This run uses the ASAP7 PDK with modified .lib files. The gates' delay, capacitance and power values were changed, so the results differ from those of the original ASAP7. The other PDK files (.lef, .gds, wire RC) are unchanged.

### src/rtl/multu_hilo_if.sv
// Operand/result bundle of the HI/LO multiplier.
// The master drives operands and function code; the slave (multiplier) returns HI/LO and status.
interface multu_hilo_if #(
  parameter int unsigned WIDTH = 32
);
  logic [WIDTH-1:0] dataA;
  logic [WIDTH-1:0] dataB;
  logic [5:0]       Signal;
  logic [WIDTH-1:0] HiOut;
  logic [WIDTH-1:0] LoOut;
  logic             busy;
  logic             done;

  modport master (
    output dataA, dataB, Signal,
    input  HiOut, LoOut, busy, done
  );

  modport slave (
    input  dataA, dataB, Signal,
    output HiOut, LoOut, busy, done
  );
endinterface

### src/rtl/multu_hilo.sv
// Sequential shift-add multiplier owning the HI/LO register pair.
// One product bit is retired per clock; HI/LO are written only on the final iteration, so reads
// during a run return the previous product.
// Optional macro MULT_SIGNED_EN: MULT_CODE also starts a multiply on two's complement operands.
module multu_hilo #(
  parameter int unsigned WIDTH      = 32,
  parameter logic [5:0]  MULTU_CODE = 6'b011011,
  parameter logic [5:0]  MULT_CODE  = 6'b011000
) (
  input logic        clk,
  input logic        rst_n,
  multu_hilo_if.slave bus
);

  localparam int unsigned CntW = $clog2(WIDTH);

  typedef enum logic [0:0] {StIdle, StRun} state_e;

  state_e             state_q, state_d;
  logic [CntW-1:0]    cnt_q, cnt_d;
  logic [WIDTH-1:0]   mcand_q, mcand_d;
  logic [2*WIDTH-1:0] prod_q, prod_d;
  logic [WIDTH-1:0]   hi_q, hi_d;
  logic [WIDTH-1:0]   lo_q, lo_d;
  logic               done_q, done_d;
  logic               sign_q, sign_d;

  logic               start;
  logic [WIDTH-1:0]   op_a, op_b;
  logic [WIDTH:0]     sum;
  logic [2*WIDTH-1:0] step;
  logic [2*WIDTH-1:0] result;

  // Start decode and operand conditioning (magnitudes when the signed feature is built in).
  always_comb begin
`ifdef MULT_SIGNED_EN
    start  = (bus.Signal == MULTU_CODE) || (bus.Signal == MULT_CODE);
    op_a   = bus.dataA;
    op_b   = bus.dataB;
    sign_d = sign_q;
    if (bus.Signal == MULT_CODE) begin
      if (bus.dataA[WIDTH-1]) op_a = -bus.dataA;
      if (bus.dataB[WIDTH-1]) op_b = -bus.dataB;
    end
    if (state_q == StIdle && start) begin
      sign_d = (bus.Signal == MULT_CODE) && (bus.dataA[WIDTH-1] ^ bus.dataB[WIDTH-1]);
    end
`else
    start  = (bus.Signal == MULTU_CODE);
    op_a   = bus.dataA;
    op_b   = bus.dataB;
    sign_d = 1'b0;
`endif
  end

  // One shift-add iteration; the carry out of the upper-half add becomes the new MSB.
  always_comb begin
    sum  = {1'b0, prod_q[2*WIDTH-1:WIDTH]} + (prod_q[0] ? {1'b0, mcand_q} : '0);
    step = {sum, prod_q[WIDTH-1:1]};
`ifdef MULT_SIGNED_EN
    result = sign_q ? -step : step;
`else
    result = step;
`endif
  end

  // Next-state and datapath control.
  always_comb begin
    state_d = state_q;
    cnt_d   = cnt_q;
    mcand_d = mcand_q;
    prod_d  = prod_q;
    hi_d    = hi_q;
    lo_d    = lo_q;
    done_d  = 1'b0;
    unique case (state_q)
      StIdle: begin
        if (start) begin
          mcand_d = op_a;
          prod_d  = {{WIDTH{1'b0}}, op_b};
          cnt_d   = '0;
          state_d = StRun;
        end
      end
      StRun: begin
        prod_d = step;
        cnt_d  = cnt_q + 1'b1;
        if (cnt_q == CntW'(WIDTH - 1)) begin
          hi_d    = result[2*WIDTH-1:WIDTH];
          lo_d    = result[WIDTH-1:0];
          done_d  = 1'b1;
          state_d = StIdle;
        end
      end
      default: state_d = StIdle;
    endcase
  end

  // State and datapath registers; reset aborts any run and clears HI/LO.
  always_ff @(posedge clk or negedge rst_n) begin
    if (!rst_n) begin
      state_q <= StIdle;
      cnt_q   <= '0;
      mcand_q <= '0;
      prod_q  <= '0;
      hi_q    <= '0;
      lo_q    <= '0;
      done_q  <= 1'b0;
      sign_q  <= 1'b0;
    end else begin
      state_q <= state_d;
      cnt_q   <= cnt_d;
      mcand_q <= mcand_d;
      prod_q  <= prod_d;
      hi_q    <= hi_d;
      lo_q    <= lo_d;
      done_q  <= done_d;
      sign_q  <= sign_d;
    end
  end

  assign bus.HiOut = hi_q;
  assign bus.LoOut = lo_q;
  assign bus.busy  = (state_q == StRun);
  assign bus.done  = done_q;

endmodule

### src/flat_wrapper.sv
// flat-port wrapper written by rule: the top's interface ports become plain ports
module multu_hilo_flat 
#(
  parameter int unsigned WIDTH      = 32,
  parameter logic [5:0]  MULTU_CODE = 6'b011011,
  parameter logic [5:0]  MULT_CODE  = 6'b011000
)
  (clk, rst_n, bus_dataA, bus_dataB, bus_Signal, bus_HiOut, bus_LoOut, bus_busy, bus_done);
  multu_hilo_if #(.WIDTH(WIDTH)) bus_i ();
  input logic clk;
  input logic rst_n;
  input wire logic [$bits(bus_i.dataA)-1:0] bus_dataA;
  input wire logic [$bits(bus_i.dataB)-1:0] bus_dataB;
  input wire logic [$bits(bus_i.Signal)-1:0] bus_Signal;
  output wire logic [$bits(bus_i.HiOut)-1:0] bus_HiOut;
  output wire logic [$bits(bus_i.LoOut)-1:0] bus_LoOut;
  output wire logic [$bits(bus_i.busy)-1:0] bus_busy;
  output wire logic [$bits(bus_i.done)-1:0] bus_done;
  assign bus_i.dataA = bus_dataA;
  assign bus_i.dataB = bus_dataB;
  assign bus_i.Signal = bus_Signal;
  assign bus_HiOut = bus_i.HiOut;
  assign bus_LoOut = bus_i.LoOut;
  assign bus_busy = bus_i.busy;
  assign bus_done = bus_i.done;
  multu_hilo #(.WIDTH(WIDTH), .MULTU_CODE(MULTU_CODE), .MULT_CODE(MULT_CODE)) u_core (.clk(clk), .rst_n(rst_n), .bus(bus_i));
endmodule
### config.mk
export PLATFORM = asap7
export DESIGN_NAME = multu_hilo_flat
export DESIGN_NICKNAME = d
export VERILOG_FILES = /design/src/rtl/multu_hilo_if.sv /design/src/rtl/multu_hilo.sv /design/src/flat_wrapper.sv
export SDC_FILE = /design/constraint.sdc
export NUM_CORES = 1
export LEC_CHECK = 0
export BUFFER_PORTS_ARGS = -buffer_cell BUFx2_ASAP7_75t_R
export CAP_MARGIN = 30
export CELL_PAD_IN_SITES_DETAIL_PLACEMENT = 0
export CELL_PAD_IN_SITES_GLOBAL_PLACEMENT = 1
export CORE_ASPECT_RATIO = 1.2
export CORE_UTILIZATION = 45
export CORNER = WC
export DETAILED_ROUTE_END_ITERATION = 16
export PLACE_DENSITY_LB_ADDON = 0.1
export SLEW_MARGIN = 0
export SYNTH_ARGS = -nofsm -noshare
export SYNTH_HDL_FRONTEND = slang
export SYNTH_SLANG_ARGS = --single-unit
export WC_NLDM_LIB_FILES = /design/modified/asap7sc7p5t_AO_RVT_SS_nldm_211120.lib /design/modified/asap7sc7p5t_INVBUF_RVT_SS_nldm_220122.lib /design/modified/asap7sc7p5t_OA_RVT_SS_nldm_211120.lib /design/modified/asap7sc7p5t_SIMPLE_RVT_SS_nldm_211120.lib /design/modified/asap7sc7p5t_SEQ_RVT_SS_nldm_220123.lib
### constraint.sdc
# times in ps, capacitances in fF
create_clock -name clk -period 1840 [get_ports clk]
set_input_delay 368 -clock clk [delete_from_list [all_inputs] [get_ports clk]]
set_output_delay 368 -clock clk [all_outputs]
set_load 1 [all_outputs]
### asap7_excerpts/config.mk
# Some lines of asap7/config.mk
# A value set with ?= is a default, which the design's own settings replace.
export DONT_USE_CELLS          = *x1p*_ASAP7* *xp*_ASAP7*
export DONT_USE_CELLS          += SDF* ICG*
export IO_PLACER_H             ?= M4
export IO_PLACER_V             ?= M5
export MIN_ROUTING_LAYER       ?= M2
export MIN_CLK_ROUTING_LAYER   ?= M4
export MAX_ROUTING_LAYER       ?= M7
### asap7_excerpts/tech.lef
# Some lines of asap7/lef/asap7_tech_1x_201209.lef
LAYER M2
  TYPE ROUTING ;
  DIRECTION HORIZONTAL ;
  WIDTH 0.018 ;
  PITCH 0.045 0.036 ;
END M2
LAYER M3
  TYPE ROUTING ;
  DIRECTION VERTICAL ;
  PITCH 0.036 ;
  WIDTH 0.018 ;
END M3
LAYER M4
  TYPE ROUTING ;
  DIRECTION HORIZONTAL ;
  PITCH 0.048 ;
  WIDTH 0.024 ;
END M4
LAYER M5
  TYPE ROUTING ;
  DIRECTION VERTICAL ;
  PITCH 0.048 ;
  WIDTH 0.024 ;
END M5
LAYER M6
  TYPE ROUTING ;
  DIRECTION HORIZONTAL ;
  PITCH 0.064 ;
  WIDTH 0.032 ;
END M6
LAYER M7
  TYPE ROUTING ;
  DIRECTION VERTICAL ;
  PITCH 0.064 ;
  WIDTH 0.032 ;
  TYPE ROUTING ;
  DIRECTION VERTICAL ;
END M7
# Some lines of asap7/lef/asap7sc7p5t_28_R_1x_220121a.lef
SITE asap7sc7p5t
  CLASS CORE ;
  SIZE 0.054 BY 0.270 ;
END asap7sc7p5t
### asap7_excerpts/setRC.tcl
# Some lines of asap7/setRC.tcl
# kohm/um and fF/um, for estimates until the routed wires are extracted.
set_layer_rc -layer M2 -resistance 4.62311E-02 -capacitance 1.84542E-01
set_layer_rc -layer M3 -resistance 3.63251E-02 -capacitance 1.53955E-01
set_layer_rc -layer M4 -resistance 2.03083E-02 -capacitance 1.89434E-01
set_layer_rc -layer M5 -resistance 1.93005E-02 -capacitance 1.71593E-01
set_layer_rc -layer M6 -resistance 1.18619E-02 -capacitance 1.76146E-01
set_layer_rc -layer M7 -resistance 1.25311E-02 -capacitance 1.47030E-01
set_wire_rc -signal -resistance 3.23151E-02 -capacitance 1.73323E-01
set_wire_rc -clock -resistance 5.13971E-02 -capacitance 1.44549E-01
### asap7_excerpts/modified/cells.lib
/* modified .lib (not the original values) */
/* Excerpt of the modified library that the flow read. It holds, for a selection of cell families,
   the type with the most instances after synthesis of the first run. Some cells of the worst setup
   path after synthesis of the first run are included. Some of that path's arcs have their delay
   table, with only the index points near the path's slews and loads. Where several tables fit an
   arc's edges, the slowest sets its delay; tables that set no delay on this path are left out.
   Further tables are examples, with their first few index points only. All files have the units and
   conditions of the first. Everything else is left out. */
/* /design/modified/asap7sc7p5t_AO_RVT_SS_nldm_211120.lib (modified) */
library (asap7sc7p5t_AO_RVT_SS_nldm_211120) {
  delay_model : table_lookup;
  capacitive_load_unit (1,ff);
  leakage_power_unit : "1pW";
  time_unit : "1ps";
  voltage_unit : "1V";
  nom_voltage : 0.63;
  lu_table_template (delay_template_7x7_x1) {
    variable_1 : input_net_transition;
    variable_2 : total_output_net_capacitance;
  }
  power_lut_template (power_template_7x7_x1) {
    variable_1 : input_transition_time;
    variable_2 : total_output_net_capacitance;
  }
  cell (AO21x1_ASAP7_75t_R) {
    area : 0.08748;
    leakage_power () {
      value : 1148.81;
    }
    pin (Y) {
      direction : output;
      function : "(A1 * A2) + (B)";
      timing () {
        related_pin : "A2";
        timing_sense : positive_unate;
        timing_type : combinational;
        cell_rise (delay_template_7x7_x1) {
          index_1 ("10, 20, 40");
          index_2 ("0.72, 1.44");
          values ( \
            "44.3719, 53.2959", \
            "49.9739, 58.8791", \
            "59.509, 68.4966" \
          );
        }
      }
      internal_power () {
        related_pin : "B";
        when : "(!A1 * !A2)";
        rise_power (power_template_7x7_x1) {
          index_1 ("5, 10");
          index_2 ("0.72, 1.44, 2.88");
          values ( \
            "0.0957782, 0.0989202, 0.101321", \
            "0.0930038, 0.0962674, 0.0988955" \
          );
        }
      }
    }
    pin (A1) {
      direction : input;
      capacitance : 0.555666;
    }
    pin (A2) {
      direction : input;
      capacitance : 0.570512;
    }
    pin (B) {
      direction : input;
      capacitance : 0.571472;
    }
  }
}
/* /design/modified/asap7sc7p5t_INVBUF_RVT_SS_nldm_220122.lib (modified) */
library (asap7sc7p5t_INVBUF_RVT_SS_nldm_211120) {
  lu_table_template (delay_template_7x7_x1) {
    variable_1 : input_net_transition;
    variable_2 : total_output_net_capacitance;
  }
  power_lut_template (power_template_7x7_x1) {
    variable_1 : input_transition_time;
    variable_2 : total_output_net_capacitance;
  }
  cell (BUFx12f_ASAP7_75t_R) {
    area : 0.26244;
    pin (Y) {
      direction : output;
      function : "A";
      timing () {
        related_pin : "A";
        timing_sense : positive_unate;
        timing_type : combinational;
        cell_fall (delay_template_7x7_x1) {
          index_1 ("20, 40, 80, 160, 320");
          index_2 ("5.76, 11.52");
          values ( \
            "51.435, 57.596", \
            "63.5522, 69.8546", \
            "81.1853, 87.826", \
            "104.58, 111.909", \
            "134.582, 142.823" \
          );
        }
      }
    }
    pin (A) {
      direction : input;
      capacitance : 1.52305;
    }
  }
  cell (BUFx2_ASAP7_75t_R) {
    area : 0.0729;
    leakage_power () {
      value : 1074.96;
    }
    pin (Y) {
      direction : output;
      function : "A";
      internal_power () {
        related_pin : "A";
        rise_power (power_template_7x7_x1) {
          index_1 ("5, 10, 20");
          index_2 ("1.44, 2.88");
          values ( \
            "0.258805, 0.270593", \
            "0.255227, 0.26662", \
            "0.247356, 0.25701" \
          );
        }
      }
    }
    pin (A) {
      direction : input;
      capacitance : 0.35455;
    }
  }
  cell (BUFx6f_ASAP7_75t_R) {
    area : 0.1458;
    pin (Y) {
      direction : output;
      function : "A";
      timing () {
        related_pin : "A";
        timing_sense : positive_unate;
        timing_type : combinational;
        cell_rise (delay_template_7x7_x1) {
          index_1 ("20, 40");
          index_2 ("2.88, 5.76");
          values ( \
            "46.1798, 52.8283", \
            "57.8424, 64.4485" \
          );
        }
      }
    }
    pin (A) {
      direction : input;
      capacitance : 0.783468;
    }
  }
  cell (INVx1_ASAP7_75t_R) {
    area : 0.04374;
    leakage_power () {
      value : 742.516;
    }
    pin (Y) {
      direction : output;
      function : "!A";
      timing () {
        related_pin : "A";
        timing_sense : negative_unate;
        timing_type : combinational;
        cell_rise (delay_template_7x7_x1) {
          index_1 ("5, 10");
          index_2 ("0.72, 1.44");
          values ( \
            "14.7053, 21.6425", \
            "17.3241, 24.3091" \
          );
        }
      }
    }
    pin (A) {
      direction : input;
      capacitance : 0.572978;
    }
  }
}
/* /design/modified/asap7sc7p5t_OA_RVT_SS_nldm_211120.lib (modified) */
library (asap7sc7p5t_OA_RVT_SS_nldm_211120) {
  lu_table_template (delay_template_7x7_x1) {
    variable_1 : input_net_transition;
    variable_2 : total_output_net_capacitance;
  }
  cell (OA211x2_ASAP7_75t_R) {
    area : 0.11664;
    leakage_power () {
      value : 1257.04;
    }
    pin (Y) {
      direction : output;
      function : "(A1 * B * C) + (A2 * B * C)";
      timing () {
        related_pin : "A2";
        timing_sense : positive_unate;
        timing_type : combinational;
        cell_rise (delay_template_7x7_x1) {
          index_1 ("160, 320");
          index_2 ("1.44, 2.88");
          values ( \
            "133.785, 146.247", \
            "168.356, 182.002" \
          );
        }
      }
    }
    pin (A1) {
      direction : input;
      capacitance : 0.357489;
    }
    pin (A2) {
      direction : input;
      capacitance : 0.380308;
    }
    pin (B) {
      direction : input;
      capacitance : 0.288304;
    }
    pin (C) {
      direction : input;
      capacitance : 0.296373;
    }
  }
}
/* /design/modified/asap7sc7p5t_SIMPLE_RVT_SS_nldm_211120.lib (modified) */
library (asap7sc7p5t_SIMPLE_RVT_SS_nldm_211120) {
  lu_table_template (delay_template_7x7_x1) {
    variable_1 : input_net_transition;
    variable_2 : total_output_net_capacitance;
  }
  cell (AND2x2_ASAP7_75t_R) {
    area : 0.08748;
    leakage_power () {
      value : 1739.01;
    }
    pin (Y) {
      direction : output;
      function : "(A * B)";
      timing () {
        related_pin : "A";
        timing_sense : positive_unate;
        timing_type : combinational;
        cell_rise (delay_template_7x7_x1) {
          index_1 ("5, 10, 20");
          index_2 ("1.44, 2.88, 5.76");
          values ( \
            "28.6149, 34.3525, 44.4582", \
            "30.0569, 35.7917, 45.9044", \
            "32.7059, 38.4228, 48.5324" \
          );
        }
      }
    }
    pin (A) {
      direction : input;
      capacitance : 0.402746;
    }
    pin (B) {
      direction : input;
      capacitance : 0.441349;
    }
  }
  cell (FAx1_ASAP7_75t_R) {
    area : 0.20412;
    pin (CON) {
      direction : output;
      function : "(!A * !B) + (!A * !CI) + (!B * !CI)";
      timing () {
        related_pin : "CI";
        timing_sense : negative_unate;
        timing_type : combinational;
        when : "(!A * B)";
        cell_rise (delay_template_7x7_x1) {
          index_1 ("20, 40, 80");
          index_2 ("1.44, 2.88");
          values ( \
            "68.5354, 99.3181", \
            "78.4418, 109.537", \
            "99.2348, 129.999" \
          );
        }
      }
    }
    pin (SN) {
      direction : output;
      function : "(A * B * !CI) + (A * !B * CI) + (!A * B * CI) + (!A * !B * !CI)";
    }
    pin (A) {
      direction : input;
      capacitance : 1.64779;
    }
    pin (B) {
      direction : input;
      capacitance : 1.80297;
    }
    pin (CI) {
      direction : input;
      capacitance : 1.36818;
    }
  }
  cell (MAJx2_ASAP7_75t_R) {
    area : 0.13122;
    leakage_power () {
      value : 2825.18;
    }
    pin (Y) {
      direction : output;
      function : "(A * B) + (A * C) + (B * C)";
    }
    pin (A) {
      direction : input;
      capacitance : 0.544762;
    }
    pin (B) {
      direction : input;
      capacitance : 1.02531;
    }
    pin (C) {
      direction : input;
      capacitance : 0.864969;
    }
  }
  cell (NAND2x1_ASAP7_75t_R) {
    area : 0.08748;
    leakage_power () {
      value : 550.746;
    }
    pin (Y) {
      direction : output;
      function : "(!A) + (!B)";
      timing () {
        related_pin : "A";
        timing_sense : negative_unate;
        timing_type : combinational;
        cell_rise (delay_template_7x7_x1) {
          index_1 ("5, 10");
          index_2 ("0.72, 1.44, 2.88");
          values ( \
            "25.5126, 33.6023, 49.4408", \
            "28.3149, 36.4741, 52.3783" \
          );
        }
      }
    }
    pin (A) {
      direction : input;
      capacitance : 0.675176;
    }
    pin (B) {
      direction : input;
      capacitance : 0.674844;
    }
  }
  cell (NOR2x1_ASAP7_75t_R) {
    area : 0.08748;
    leakage_power () {
      value : 784.467;
    }
    pin (Y) {
      direction : output;
      function : "(!A * !B)";
      timing () {
        related_pin : "A";
        timing_sense : negative_unate;
        timing_type : combinational;
        cell_rise (delay_template_7x7_x1) {
          index_1 ("5, 10");
          index_2 ("0.72, 1.44");
          values ( \
            "25.5188, 34.0285", \
            "28.5055, 37.0784" \
          );
        }
      }
    }
    pin (A) {
      direction : input;
      capacitance : 0.893195;
    }
    pin (B) {
      direction : input;
      capacitance : 0.907871;
    }
  }
  cell (OR3x1_ASAP7_75t_R) {
    area : 0.08748;
    leakage_power () {
      value : 600.87;
    }
    pin (Y) {
      direction : output;
      function : "(A) + (B) + (C)";
      timing () {
        related_pin : "A";
        timing_sense : positive_unate;
        timing_type : combinational;
        cell_rise (delay_template_7x7_x1) {
          index_1 ("20, 40, 80");
          index_2 ("0.72, 1.44, 2.88");
          values ( \
            "38.1832, 45.788, 60.2687", \
            "46.5819, 54.2473, 68.9947", \
            "57.89, 65.6964, 80.4846" \
          );
        }
      }
    }
    pin (A) {
      direction : input;
      capacitance : 0.406392;
    }
    pin (B) {
      direction : input;
      capacitance : 0.378068;
    }
    pin (C) {
      direction : input;
      capacitance : 0.378454;
    }
  }
  cell (TIEHIx1_ASAP7_75t_R) {
    area : 0.04374;
    leakage_power () {
      value : 0.84639;
    }
    pin (H) {
      direction : output;
      function : "1";
    }
  }
  cell (XNOR2x2_ASAP7_75t_R) {
    area : 0.16038;
    leakage_power () {
      value : 1869.58;
    }
    pin (Y) {
      direction : output;
      function : "(A * B) + (!A * !B)";
      timing () {
        related_pin : "A";
        timing_sense : positive_unate;
        timing_type : combinational;
        when : "B";
        cell_rise (delay_template_7x7_x1) {
          index_1 ("5, 10, 20");
          index_2 ("1.44, 2.88");
          values ( \
            "60.5847, 71.7656", \
            "63.099, 74.2839", \
            "68.0545, 79.2189" \
          );
        }
      }
    }
    pin (A) {
      direction : input;
      capacitance : 0.775884;
    }
    pin (B) {
      direction : input;
      capacitance : 0.73856;
    }
  }
}
/* /design/modified/asap7sc7p5t_SEQ_RVT_SS_nldm_220123.lib (modified) */
library (asap7sc7p5t_SEQ_RVT_SS_nldm_220123) {
  lu_table_template (delay_template_7x7) {
    variable_1 : input_net_transition;
    variable_2 : total_output_net_capacitance;
  }
  power_lut_template (passive_power_template_7x1) {
    variable_1 : input_transition_time;
  }
  cell (DFFASRHQNx1_ASAP7_75t_R) {
    area : 0.37908;
    leakage_power () {
      value : 3243.56;
    }
    pin (QN) {
      direction : output;
      function : "IQN";
      timing () {
        related_pin : "CLK";
        timing_sense : non_unate;
        timing_type : rising_edge;
        cell_fall (delay_template_7x7) {
          index_1 ("5, 10");
          index_2 ("1.44, 2.88");
          values ( \
            "156.972, 181.815", \
            "160.215, 185.062" \
          );
        }
      }
    }
    pin (CLK) {
      direction : input;
      capacitance : 0.455681;
      internal_power () {
        when : "(!D * !RESETN * !SETN * !QN)";
        rise_power (passive_power_template_7x1) {
          index_1 ("5, 10, 20");
          values ( \
            "0.316279, 0.313937, 0.310227" \
          );
        }
      }
    }
    pin (D) {
      direction : input;
      capacitance : 0.554202;
    }
    pin (RESETN) {
      direction : input;
      capacitance : 0.739226;
    }
    pin (SETN) {
      direction : input;
      capacitance : 1.07773;
    }
    ff (IQN,IQNN) {
      clear : "!SETN";
      clocked_on : "CLK";
      next_state : "!D";
      preset : "!RESETN";
    }
  }
}
Results with the modified .lib:
Use of the excerpt's cells after synthesis of the first run --
Cells by type:
- DFFASRHQNx1 | count 167, area 63.306 µm²
- AO21x1 | count 130, area 11.372 µm²
- BUFx2 | count 128, area 9.331 µm²
- INVx1 | count 120, area 5.249 µm²
- NAND2x1 | count 84, area 7.348 µm²
- AND2x2 | count 80, area 6.998 µm²
- NOR2x1 | count 73, area 6.386 µm²
- OA211x2 | count 49, area 5.715 µm²
- XNOR2x2 | count 42, area 6.736 µm²
- OR3x1 | count 24, area 2.100 µm²
- MAJx2 | count 8, area 1.050 µm²
- BUFx12f | count 5, area 1.312 µm²
- BUFx6f | count 3, area 0.437 µm²
- FAx1 | count 1, area 0.204 µm²
- TIEHIx1 | count 1, area 0.044 µm²
- other types (27) | count 335, area 41.888 µm²
- total | count 1250, area 169.478 µm²

Slew, load and delay along the worst setup path after synthesis of the first run --
OpenSTA, ideal clock, no wires.
Start of the path: path type reg-to-reg, launch clock arrival 0.0 ps
Arc by arc:
- DFFASRHQNx1 | arc CLK -> QN, edge in and out rise -> fall, input slew 0.0 ps, fanout 1, load 1.52 fF, cell delay 155.1 ps, output arrival 155.1 ps
- BUFx12f | arc A -> Y, edge in and out fall -> fall, input slew 80.0 ps, fanout 8, load 6.86 fF, cell delay 82.5 ps, output arrival 237.6 ps
- BUFx12f | arc A -> Y, edge in and out fall -> fall, input slew 29.9 ps, fanout 10, load 10.05 fF, cell delay 62.1 ps, output arrival 299.7 ps
- BUFx12f | arc A -> Y, edge in and out fall -> fall, input slew 30.0 ps, fanout 10, load 7.67 fF, cell delay 59.5 ps, output arrival 359.2 ps
- BUFx12f | arc A -> Y, edge in and out fall -> fall, input slew 26.3 ps, fanout 10, load 6.91 fF, cell delay 56.5 ps, output arrival 415.7 ps
- BUFx3 | arc A -> Y, edge in and out fall -> fall, input slew 24.9 ps, fanout 10, load 7.61 fF, cell delay 77.9 ps, output arrival 493.6 ps
- OR3x1 | arc B -> Y, edge in and out fall -> fall, input slew 57.3 ps, fanout 1, load 0.35 fF, cell delay 78.6 ps, output arrival 572.2 ps
- BUFx2 | arc A -> Y, edge in and out fall -> fall, input slew 27.7 ps, fanout 2, load 1.76 fF, cell delay 65.0 ps, output arrival 637.2 ps
- FAx1 | arc CI -> CON, edge in and out fall -> rise, input slew 29.5 ps, fanout 4, load 1.99 fF, cell delay 85.1 ps, output arrival 722.3 ps
- OA211x2 | arc A2 -> Y, edge in and out rise -> rise, input slew 165.9 ps, fanout 1, load 0.41 fF, cell delay 126.1 ps, output arrival 848.3 ps
- OR3x1 | arc A -> Y, edge in and out rise -> rise, input slew 38.0 ps, fanout 1, load 0.41 fF, cell delay 42.4 ps, output arrival 890.8 ps
- BUFx3 | arc A -> Y, edge in and out rise -> rise, input slew 18.6 ps, fanout 5, load 3.54 fF, cell delay 56.5 ps, output arrival 947.3 ps
- AO21x1 | arc A1 -> Y, edge in and out rise -> rise, input slew 41.2 ps, fanout 1, load 0.56 fF, cell delay 54.0 ps, output arrival 1001.2 ps
- AO21x2 | arc A1 -> Y, edge in and out rise -> rise, input slew 29.5 ps, fanout 4, load 2.72 fF, cell delay 69.3 ps, output arrival 1070.5 ps
- AO32x1 | arc B1 -> Y, edge in and out rise -> rise, input slew 47.2 ps, fanout 1, load 0.78 fF, cell delay 79.6 ps, output arrival 1150.1 ps
- BUFx6f | arc A -> Y, edge in and out rise -> rise, input slew 39.5 ps, fanout 8, load 5.56 fF, cell delay 63.7 ps, output arrival 1213.8 ps
- AO21x1 | arc A2 -> Y, edge in and out rise -> rise, input slew 35.6 ps, fanout 2, load 1.35 fF, cell delay 65.2 ps, output arrival 1279.0 ps
- AO221x1 | arc A1 -> Y, edge in and out rise -> rise, input slew 44.9 ps, fanout 1, load 0.55 fF, cell delay 84.5 ps, output arrival 1363.4 ps
End of the path: arrival 1363.4 ps, data required time 1769.6 ps, setup slack 406.1 ps

Results with the modified .lib:
==> summary.txt, run 1 <==
first-pass GRT wire length = 5590 µm
worst hold-check path type = in -> async
Worst-Skew Late Latency = 227 ps
post-synth cell types = 42
YS warnings = 1
M4 Wirelength = 263 µm
Num CTS Buffers = 17
R2R depth = 10
largest net degree at the start of global routing = 71
Starting Density = 45.6%
total I/O pin count = 138
Worst EP arrival = 1528 ps
Hold Violations, Final = 0
worst setup margin = 480 ps
Final Slew Violations = 0
Core Area = 372 µm²
Core Rows = 78
number of diodes = 0
# hold bufs at CTS = 0
Fmax = 735 MHz
cells along the critical path = BUFx6f -> BUFx6f -> NOR2x1 -> XNOR2x2 -> AO32x1 -> OA211x2 -> AO21x2 -> AO32x1 -> AO21x1 -> AOI221x1
Bufs on Longest Clock Path = 2
Critical Path Fanout Max = 42
sequential cell area = 63.3 µm²
Crit path largest cell delay = 170 ps
RSZ-0062 raised after global routing = false
Peak supply drop = 1.12 mV
placed cell area = 182 µm²
post-CTS resize count = 0
startpoint type of the worst setup path = register
vias in the first global route = 10500
worst reg-to-reg setup slack = 480 ps
Crit Reg-Reg Endpoint = u_core.bus.HiOut[27]
Routed WL per cell = 2.25 µm
GR Overflow Total = 0
Post-Route WL = 3630 µm
Buf/Inv on CP = 2
post-synthesis cell area = 169 µm²
max-cap viol count = 0
count of input and output buffers = 137
multi-input logic area = 88.6 µm²
asr flop ratio synth = 100%
Slew HR = 23.5%
H-tree depth = 4
GP Congestion = 0.583
fin nets = 1513
Die Height = 23.3 µm
# Post-CTS Setup Buffers = 0
Vias per Instance = 7.23
syn avg cell area = 0.136 µm²
pwr dens = 4110 nW/µm²
Worst-path clk slew = 52 ps
Critical Path RT = 2009 ps
Worst Max-Slew Pin Slew = 245 ps
design area = 188 µm²
synth-to-layout area growth = 10.8%
Yosys reg bits = 167
post-layout min period = 1360 ps
root buffer cell = BUFx4
gr usage total = 9.60%
CP endpoint kind = register
TritonCTS Sinks = 167
reg2reg start = u_core.prod_q[0]
Via Count = 11600
share of layout cells above drive strength 1 = 33.5%
Syn Inst Count = 1250
initial DRC count = 246
M2 Wirelength = 1420 µm
Fill cells = 2066
WS Path Type = reg -> reg
Slowest-stage cell, CP = DFFASRHQNx1
kind of cell adding the most delay to the critical path = compound AO/OA/AOI/OAI gates
ANT nets after route = 0
setup TNS = 0 ps
Post-route DRC = 0
TritonRoute pass-1 iters = 4
TritonCTS clock tree = done
Leakage Power = 1.26 µW
clock skew = 15.9 ps
Die ar. = 459 µm²
M3 Wirelength = 1860 µm
status = complete, no violations
Die X-Extent = 19.7 µm
setup slack at placement = 489 ps
Finished Core Util = 50.5%
crit share post-route = 73.9%
Synth Flop Type = DFFASRHQNx1
sequential area share after synthesis = 37.4%
DP HPWL = 2640 µm
Setup-failing EPs final = 0
Power, Total = 771 µW
[cells by family after synthesis]
group	synth area share [%]
AND/OR/NAND/NOR	18.3
XOR/XNOR	7.24
flip-flops	37.4
buffers and inverters	10.4
adder cells (fa/ha/maj)	0.740
AO/OA/AOI/OAI	26.0
other	0.0258
[report_power, final]
group | total, µW | switching, µW | internal (µW)
registers | 235 | 38.7 | 196
clock network | 106 | 36.0 | 69.9
logic | 430 | 165 | 265
[stage by stage]
stage               hold WS (ps)  std cells
floorplan                    159       1416
global placement             165       1577
finish                       113       1609
detailed placement           164       1577
CTS                          105       1609
global route                91.2       1609
[routing by layer]
layer	GRT usage, %	part of all wire (%)
M7	0	0
M6	0	0
M5	2.00	2.2
M4	2.39	7.3
M3	20.5	51
M2	21.8	39
[synth_stat cells (all sizes together), types with 11 or more instances]
master	count	area [µm²]
OAI21	21	2.45
BUF	150	12.3
DFFASRHQN	167	63.3
AO21	133	11.7
NAND3	11	1.76
OA211	49	5.72
XOR2	29	4.65
AND2	80	7.00
NOR2	74	6.53
OR2	17	1.49
OR3	24	2.10
XNOR2	47	7.61
INV	120	5.25
AOI21	49	5.72
AND3	29	2.54
AO22	14	1.84
AND4	11	1.14
OA21	45	4.59
AO32	28	3.27
NAND2	84	7.35
[flip-flops by register name (all words and copies together), names as in the netlist]
name,cells
u_core.bus.HiOut,32
u_core.bus.LoOut,32
u_core.bus.busy,1
u_core.bus.done,1
u_core.cnt_q,5
u_core.mcand_q,32
u_core.prod_q,64
[final cells by class]
cell class | instances | share of cell area [%]
inverter | 120 | 2.85
timing repair buffer | 155 | 6.77
clock buffer | 19 | 2.01
clock inverter | 13 | 1.18
tap | 156 | 2.42
multi-input combinational | 812 | 47.2
sequential | 167 | 33.7
tie | 167 | 3.89
[how the worst max path moves through the flow]
stage	from	cells after the start	slack (ps)	to
finish	u_core.prod_q[0]	10	480	u_core.bus.HiOut[27]
global route	u_core.prod_q[0]	10	437	u_core.bus.HiOut[27]
CTS	u_core.prod_q[0]	10	486	u_core.bus.HiOut[27]
detailed placement	u_core.prod_q[0]	10	489	u_core.bus.HiOut[27]
global placement	u_core.prod_q[0]	10	510	u_core.bus.HiOut[27]
floorplan	u_core.prod_q[0]	17	406	u_core.prod_q[59]
[placed cells by master (no fill, tap or decap), types with 4 or more instances in the layout]
cell,netlist,layout
DFFASRHQNx1,167,167
BUFx10,0,18
AO32x1,28,28
INVx1,120,117
TIEHIx1,1,167
BUFx2,128,136
AND3x1,29,29
OR2x2,17,17
AOI21x1,49,49
BUFx6f,3,18
XNOR2x2,42,42
OA21x2,45,45
INVx5,0,4
XNOR2x1,5,5
OR4x1,9,9
NAND3x1,11,11
AO22x1,14,14
NAND2x1,84,84
AO221x1,4,4
OA211x2,49,49
OAI21x1,21,21
OAI22x1,8,8
AND4x1,10,10
MAJx2,8,8
AOI211x1,9,9
OR3x1,24,24
AND2x2,80,80
NOR2x1,73,73
AOI221x1,4,4
OA31x2,6,6
XOR2x2,29,29
AO31x2,8,8
AO21x1,130,130
No activity file was read; power rests on OpenSTA's default activity.
==> run 2: changes to the inputs <==
--- a/config.mk
+++ b/config.mk
@@ -5,12 +5,13 @@
 export SDC_FILE = /design/constraint.sdc
 export NUM_CORES = 1
 export LEC_CHECK = 0
+export ABC_AREA = 1
 export BUFFER_PORTS_ARGS = -buffer_cell BUFx2_ASAP7_75t_R
 export CAP_MARGIN = 30
 export CELL_PAD_IN_SITES_DETAIL_PLACEMENT = 0
 export CELL_PAD_IN_SITES_GLOBAL_PLACEMENT = 1
 export CORE_ASPECT_RATIO = 1.2
-export CORE_UTILIZATION = 45
+export CORE_UTILIZATION = 43
 export CORNER = WC
 export DETAILED_ROUTE_END_ITERATION = 16
 export PLACE_DENSITY_LB_ADDON = 0.1
==> constraint.sdc (replaced) <==
# times in ps, capacitances in fF
create_clock -name clk -period 1202 [get_ports clk]
set_input_delay 240.4 -clock clk [delete_from_list [all_inputs] [get_ports clk]]
set_output_delay 240.4 -clock clk [all_outputs]
set_load 1 [all_outputs]
Results with the modified .lib:
==> run 2 against run 1 <==
  * Global-route usage up 0.20 points
  * Die area down 2.4%
  * Clock power up 52%
  * Total power down 33%
  * Synthesized area down 7.0%
  * Highest routed layer unchanged
  * Routed wire length down 3.0%
  * Clock skew up 0.72 ps
  * Sequential power down 16%
  * Critical path type unchanged
  * Setup slack worse by 290 ps
  * Sequential share of layout area up 0.73 points
  * Register-to-register slack worse by 290 ps
  * Fmax up 34%
==> summary.txt, run 2 <==
H-tree depth = 4
sequential cell area = 63.3 µm²
max layer used = M5
Vias per Instance = 6.48
GP Congestion = 0.568
post-layout min period = 1016 ps
startpoint type of the worst setup path = register
Fill cells = 2130
Hold Violations, Final = 0
Bufs on Longest Clock Path = 2
Yosys reg bits = 167
post-synth cell types = 31
Leakage Power = 1.54 µW
Commonest cells post-synth = INVx1, AND2x2, DFFASRHQNx1, OAI21x1, AO21x1
Biggest register = u_core.prod_q
Die X-Extent = 19.5 µm
setup TNS = 0 ps
ANT nets after route = 0
Critical Path RT = 1364 ps
syn avg cell area = 0.125 µm²
M2 Wirelength = 1450 µm
worst hold-check path type = in -> async
Critical Path Fanout Max = 24
crit share post-route = 84.6%
Worst EP arrival = 1178 ps
Core Rows = 77
max reg flops = 64
Post-Route WL = 3520 µm
Worst-Skew Late Latency = 226 ps
max-cap viol count = 0
share of layout cells above drive strength 1 = 27.3%
TritonRoute pass-1 iters = 4
WS Path Type = reg -> reg
asr flop ratio synth = 100%
root buffer cell = BUFx4
synth-to-layout area growth = 16.6%
commonest non-fill, non-tap cells in the layout = INVx1, AND2x2, DFFASRHQNx1, TIEHIx1, OAI21x1
sequential area share after synthesis = 40.2%
area fraction of the dominant cell type after synthesis = 40.2%
largest net degree at the start of global routing = 58
Num CTS Buffers = 17
gr usage total = 9.80%
TritonCTS clock tree = done
post-synthesis cell area = 158 µm²
Final Slew Violations = 0
vias in the first global route = 10600
clock skew = 16.7 ps
first-pass GRT wire length = 5570 µm
# Post-CTS Setup Buffers = 0
count of input and output buffers = 137
M3 Wirelength = 1780 µm
number of diodes = 0
Starting Density = 43.5%
Worst-path clk slew = 51 ps
Setup-failing EPs final = 0
Via Count = 11100
multi-input logic area = 78.7 µm²
GR Overflow Total = 0
Fmax = 984 MHz
Synth Flop Type = DFFASRHQNx1
M4 Wirelength = 215 µm
YS warnings = 1
CP endpoint kind = register
Post-route DRC = 0
fin nets = 1625
TritonCTS Sinks = 167
DP HPWL = 2650 µm
Die ar. = 447 µm²
pwr dens = 2820 nW/µm²
status = complete, no violations
commonest non-fill, non-tap cell in the layout = INVx1
cell taking the most area after synthesis = DFFASRHQNx1
total I/O pin count = 138
Die Height = 23.0 µm
Power, Total = 518 µW
synth top area cells = DFFASRHQNx1, AND2x2, OAI21x1
Slew HR = 20.3%
initial DRC count = 226
Syn Inst Count = 1262
count leader, synth = INVx1
Routed WL per cell = 2.05 µm
RSZ-0062 raised after global routing = false
Worst Max-Slew Pin Slew = 255 ps
Peak supply drop = 1.06 mV
Core Area = 363 µm²
-- run 2: changes by cell type in the layout (fill, tap and decap cells not counted), moves of 21 or more --
cell and change:
AOI21x1 -42, XNOR2x2 -40, INVx1 +135, XOR2x2 -21, OAI21x1 +131, OA21x2 -44
OA211x2 -49, AND3x1 +51, AO32x1 -23, NOR2x1 -41, AND2x2 +137
-- run 2: report_power, final --
group          internal [µW]  switching (µW)  total (µW)
clock                    106            54.5         161
combinational           79.0            79.2         159
sequential               184            13.6         198
total                    369             147         518
-- run 2: worst paths after layout --
kind / startpoint / end / slack [ps] / cells after the start
worst max-delay path: u_core.prod_q[0] / u_core.prod_q[49] / 186 / 13
worst min-delay path: rst_n / u_core.bus.HiOut[24] / 52 / 2
worst max register to register: u_core.prod_q[0] / u_core.prod_q[49] / 186 / 13
worst min register to register: u_core.bus.HiOut[22] / u_core.bus.HiOut[22] / 172 / 2
max in group asynchronous: rst_n / u_core.prod_q[63] / 878 / 3
min in group clk: bus_dataA[30] / u_core.mcand_q[30] / 63 / 2
-- run 2: what timing repair did --
action | in CTS | in global routing
hold buffers | 0 | 1
endpoints found under the hold margin | 0 | 39
resized for setup | 0 | 0
-- run 2: critical path, cell delays in order, from the launching register on --
cell	delay [ps]
DFFASRHQNx1	203
INVx3	87
BUFx6f	110
AND3x1	64
INVx1	25
AND2x2	40
NAND2x1	33
OAI21x1	56
OAI21x1	67
NAND2x1	61
NAND2x1	62
AND3x1	52
OAI21x1	33
NAND2x1	54
-- run 2: logic make-up (layout without fill, tap and decap cells) --
kind of cell | after synthesis | after routing | synth area share, %
AO/OA/AOI/OAI | 323 | 323 | 22.4
XOR/XNOR | 14 | 14 | 1.46
adder cells (fa/ha/maj) | 1 | 1 | 0.130
buffers and inverters | 306 | 443 | 9.85
flip-flops | 167 | 167 | 40.2
other | 1 | 167 | 0.0278
AND/OR/NAND/NOR | 450 | 450 | 26.0
-- run 2: final cells by class --
type                       count  area share, %
clock buffer                  20           2.07
clock inverter                12           1.25
inverter                     257           6.19
multi-input combinational    788           42.8
sequential                   167           34.4
tap                          154           2.44
tie                          167           3.97
timing repair buffer         154           6.80
-- run 2: layer usage --
layer / track usage (%) / up-vias
M7: 0 / -
M6: 0 / 0
M5: 1.91 / 0
M4: 2.31 / 74
M3: 20.6 / 442
M2: 22.9 / 6236
M1: - / 4384
-- run 2: stage by stage --
step	worst slack [ps]	instance area [µm²]	hold WS [ps]	cells	util (%)
after floorplan	236	165	166	1428	-
after CTS	176	184	0.487	1718	50.7
after detailed placement	192	178	172	1686	49.0
after global placement	207	178	173	1686	49.0
after global routing	137	184	32.8	1719	50.7
final	186	184	52.4	1719	50.7
==> run 3: changes to the inputs <==
--- a/config.mk
+++ b/config.mk
@@ -5,13 +5,13 @@
 export SDC_FILE = /design/constraint.sdc
 export NUM_CORES = 1
 export LEC_CHECK = 0
-export ABC_AREA = 1
+export ABC_AREA = 0
 export BUFFER_PORTS_ARGS = -buffer_cell BUFx2_ASAP7_75t_R
 export CAP_MARGIN = 30
 export CELL_PAD_IN_SITES_DETAIL_PLACEMENT = 0
 export CELL_PAD_IN_SITES_GLOBAL_PLACEMENT = 1
 export CORE_ASPECT_RATIO = 1.2
-export CORE_UTILIZATION = 43
+export CORE_UTILIZATION = 45
 export CORNER = WC
 export DETAILED_ROUTE_END_ITERATION = 16
 export PLACE_DENSITY_LB_ADDON = 0.1
==> constraint.sdc (replaced) <==
# times in ps, capacitances in fF
create_clock -name clk -period 1020 [get_ports clk]
set_input_delay 204 -clock clk [delete_from_list [all_inputs] [get_ports clk]]
set_output_delay 204 -clock clk [all_outputs]
set_load 1 [all_outputs]
Results with the modified .lib:
==> run 3 against run 2 <==
  * The run now ends with negative setup slack unresolved
  * Register-to-register slack lost 340 ps
  * Die area up 2.5%
  * Utilization increased by 4.9 points
  * Cell area up 12%
  * Cell count increased by 0.58%
  * First-iteration DRC count is 27% higher
  * Clock-buffer cell count did not move
  * Setup slack lost 340 ps
  * Sequential share of layout area is 3.8 points lower
  * Sequential cell count is the same
==> summary.txt, run 3 (same netlist as run 1, synthesis figures left out) <==
GR Overflow Total = 0
failing checks = negative setup slack
Min-Delay Startpoint = bus_dataA[14]
Vias per Instance = 7.00
Fmax = 852 MHz
Biggest register = u_core.prod_q
Switching Share = 28.0%
Routed WL per cell = 2.25 µm
share of layout cells above drive strength 1 = 39.6%
setup slack at placement = -170 ps
status = complete, but fails checks
synth-to-layout area growth = 21.9%
Final Slew Violations = 0
pwr dens = 7930 nW/µm²
Critical Path Fanout Max = 6
GP Congestion = 0.601
Hold Path Stages = 2
reg2reg start = u_core.prod_q[0]
final hold slack = 23.3 ps
Slowest-stage cell, CP = DFFASRHQNx1
Critical Path RT = 1191 ps
Post-Route WL = 3890 µm
Hold Violations, Final = 0
Post-route DRC = 0
total I/O pin count = 138
count of input and output buffers = 137
Die ar. = 459 µm²
Core Rows = 78
sequential power share = 25.0%
Die Height = 23.3 µm
Peak supply drop = 2.27 mV
Clk pwr share = 11.9%
root buffer cell = BUFx4
gr usage total = 10.3%
Logic pwr share = 63.0%
Bufs on Longest Clock Path = 2
Sw Pwr = 459 µW
vias in the first global route = 11400
TritonRoute pass-1 iters = 4
max reg flops = 64
Num CTS Buffers = 17
Die X-Extent = 19.7 µm
Crit Reg-Reg Endpoint = u_core.prod_q[61]
Internal = 1180 µW
clock skew = 16.0 ps
setup TNS = -5570 ps
crit share post-route = 115%
commonest non-fill, non-tap cells in the layout = DFFASRHQNx1, TIEHIx1, BUFx2
Starting Density = 45.6%
worst setup margin = -154 ps
Setup-failing EPs final = 50
fin nets = 1633
largest net degree at the start of global routing = 61
max-cap viol count = 0
TritonCTS clock tree = done
placed cells = 1682
Crit path largest cell delay = 191 ps
Hold Path End = u_core.mcand_q[14]
Leakage Power = 1.53 µW
number of diodes = 0
H-tree depth = 4
Via Count = 12100
DP HPWL = 2820 µm
Core Area = 372 µm²
worst hold-check path type = in -> reg
initial DRC count = 288
post-layout min period = 1174 ps
startpoint type of the worst setup path = register
WS Path Type = reg -> reg
Power, Total = 1640 µW
worst reg-to-reg setup slack = -154 ps
TritonCTS Sinks = 167
Worst-Skew Late Latency = 224 ps
ANT nets after route = 0
fin cells = 1729
R2R depth = 11
Worst-path clk slew = 52 ps
Worst Max-Slew Pin Slew = 234 ps
Fill cells = 2052
first-pass GRT wire length = 6000 µm
CP endpoint kind = register
Worst EP arrival = 1345 ps
cells along the critical path = BUFx6f -> OR3x1 -> FAx1 -> OA211x2 -> OR3x1 -> BUFx6f -> AOI21x1 -> OR4x1 -> AO21x1 -> NAND3x1 -> AO31x2
RSZ-0062 raised after global routing = true
Slew HR = 26.8%
-- run 3: stage by stage --
step           cell area [µm²]  utilization (%)
2_1_floorplan              177                -
3_3_place_gp               197             53.0
3_5_place_dp               197             53.0
4_1_cts                    206             55.4
5_1_grt                    207             55.5
6_report                   207             55.5
-- run 3: critical path, delay by kind of cell (launching register included) --
| family | cells | cell delay, ps |
|---|---|---|
| AOI/OAI and AO/OA | 4 | 324 |
| adders and majority gates | 1 | 104 |
| DFF | 1 | 191 |
| buffers and inverters | 2 | 153 |
| and+or+nand+nor | 4 | 349 |
-- run 3: final cells by class --
type	count	area [µm²]	share of cell area, %
tie cells	167	7.30	3.54
flip-flops and latches	167	63.3	30.7
repair buffers	275	30.6	14.8
inverters	120	5.35	2.59
clock buffers	20	3.98	1.93
multi-input cells	812	89.3	43.3
clock inverters	12	2.07	1.00
well taps	156	4.55	2.20
-- run 3: worst max path at each step --
stage,to,slack (ps),start
6_report,u_core.prod_q[61],-154,u_core.prod_q[0]
4_1_cts,u_core.prod_q[61],-155,u_core.prod_q[0]
2_1_floorplan,u_core.prod_q[59],-374,u_core.prod_q[0]
3_5_place_dp,u_core.prod_q[59],-170,u_core.prod_q[0]
5_1_grt,u_core.prod_q[61],-200,u_core.prod_q[0]
3_3_place_gp,u_core.prod_q[46],-156,u_core.prod_q[0]
-- run 3: power by group through the flow --
stage | Combinational [µW] | Sequential (µW) | Clock (µW)
after floorplan | 757 | 387 | 0
after global placement | 988 | 417 | 0
after detailed placement | 990 | 417 | 0
after CTS | 1030 | 411 | 198
after global routing | 1070 | 415 | 204
final | 1030 | 410 | 195
-- run 3: metal layers --
metal	global-route usage (%)	wire, µm	vias up	share of wire, %
M7	0	0	-	0
M6	0	0	0	0
M5	2.33	98	0	2.5
M4	2.22	285	90	7.3
M3	22.4	2010	550	52
M2	23.3	1490	6856	38
M1	-	-	4614	-
-- run 3: timing repair --
action | 4_1_cts | 5_1_grt
pin swaps | 44 | 15
setup endpoints to repair | 51 | 52
gates cloned | 3 | 1
hold endpoints to repair | 31 | 3
setup buffers | 8 | 1
resized for setup | 27 | 2
hold buffers | 1 | 1
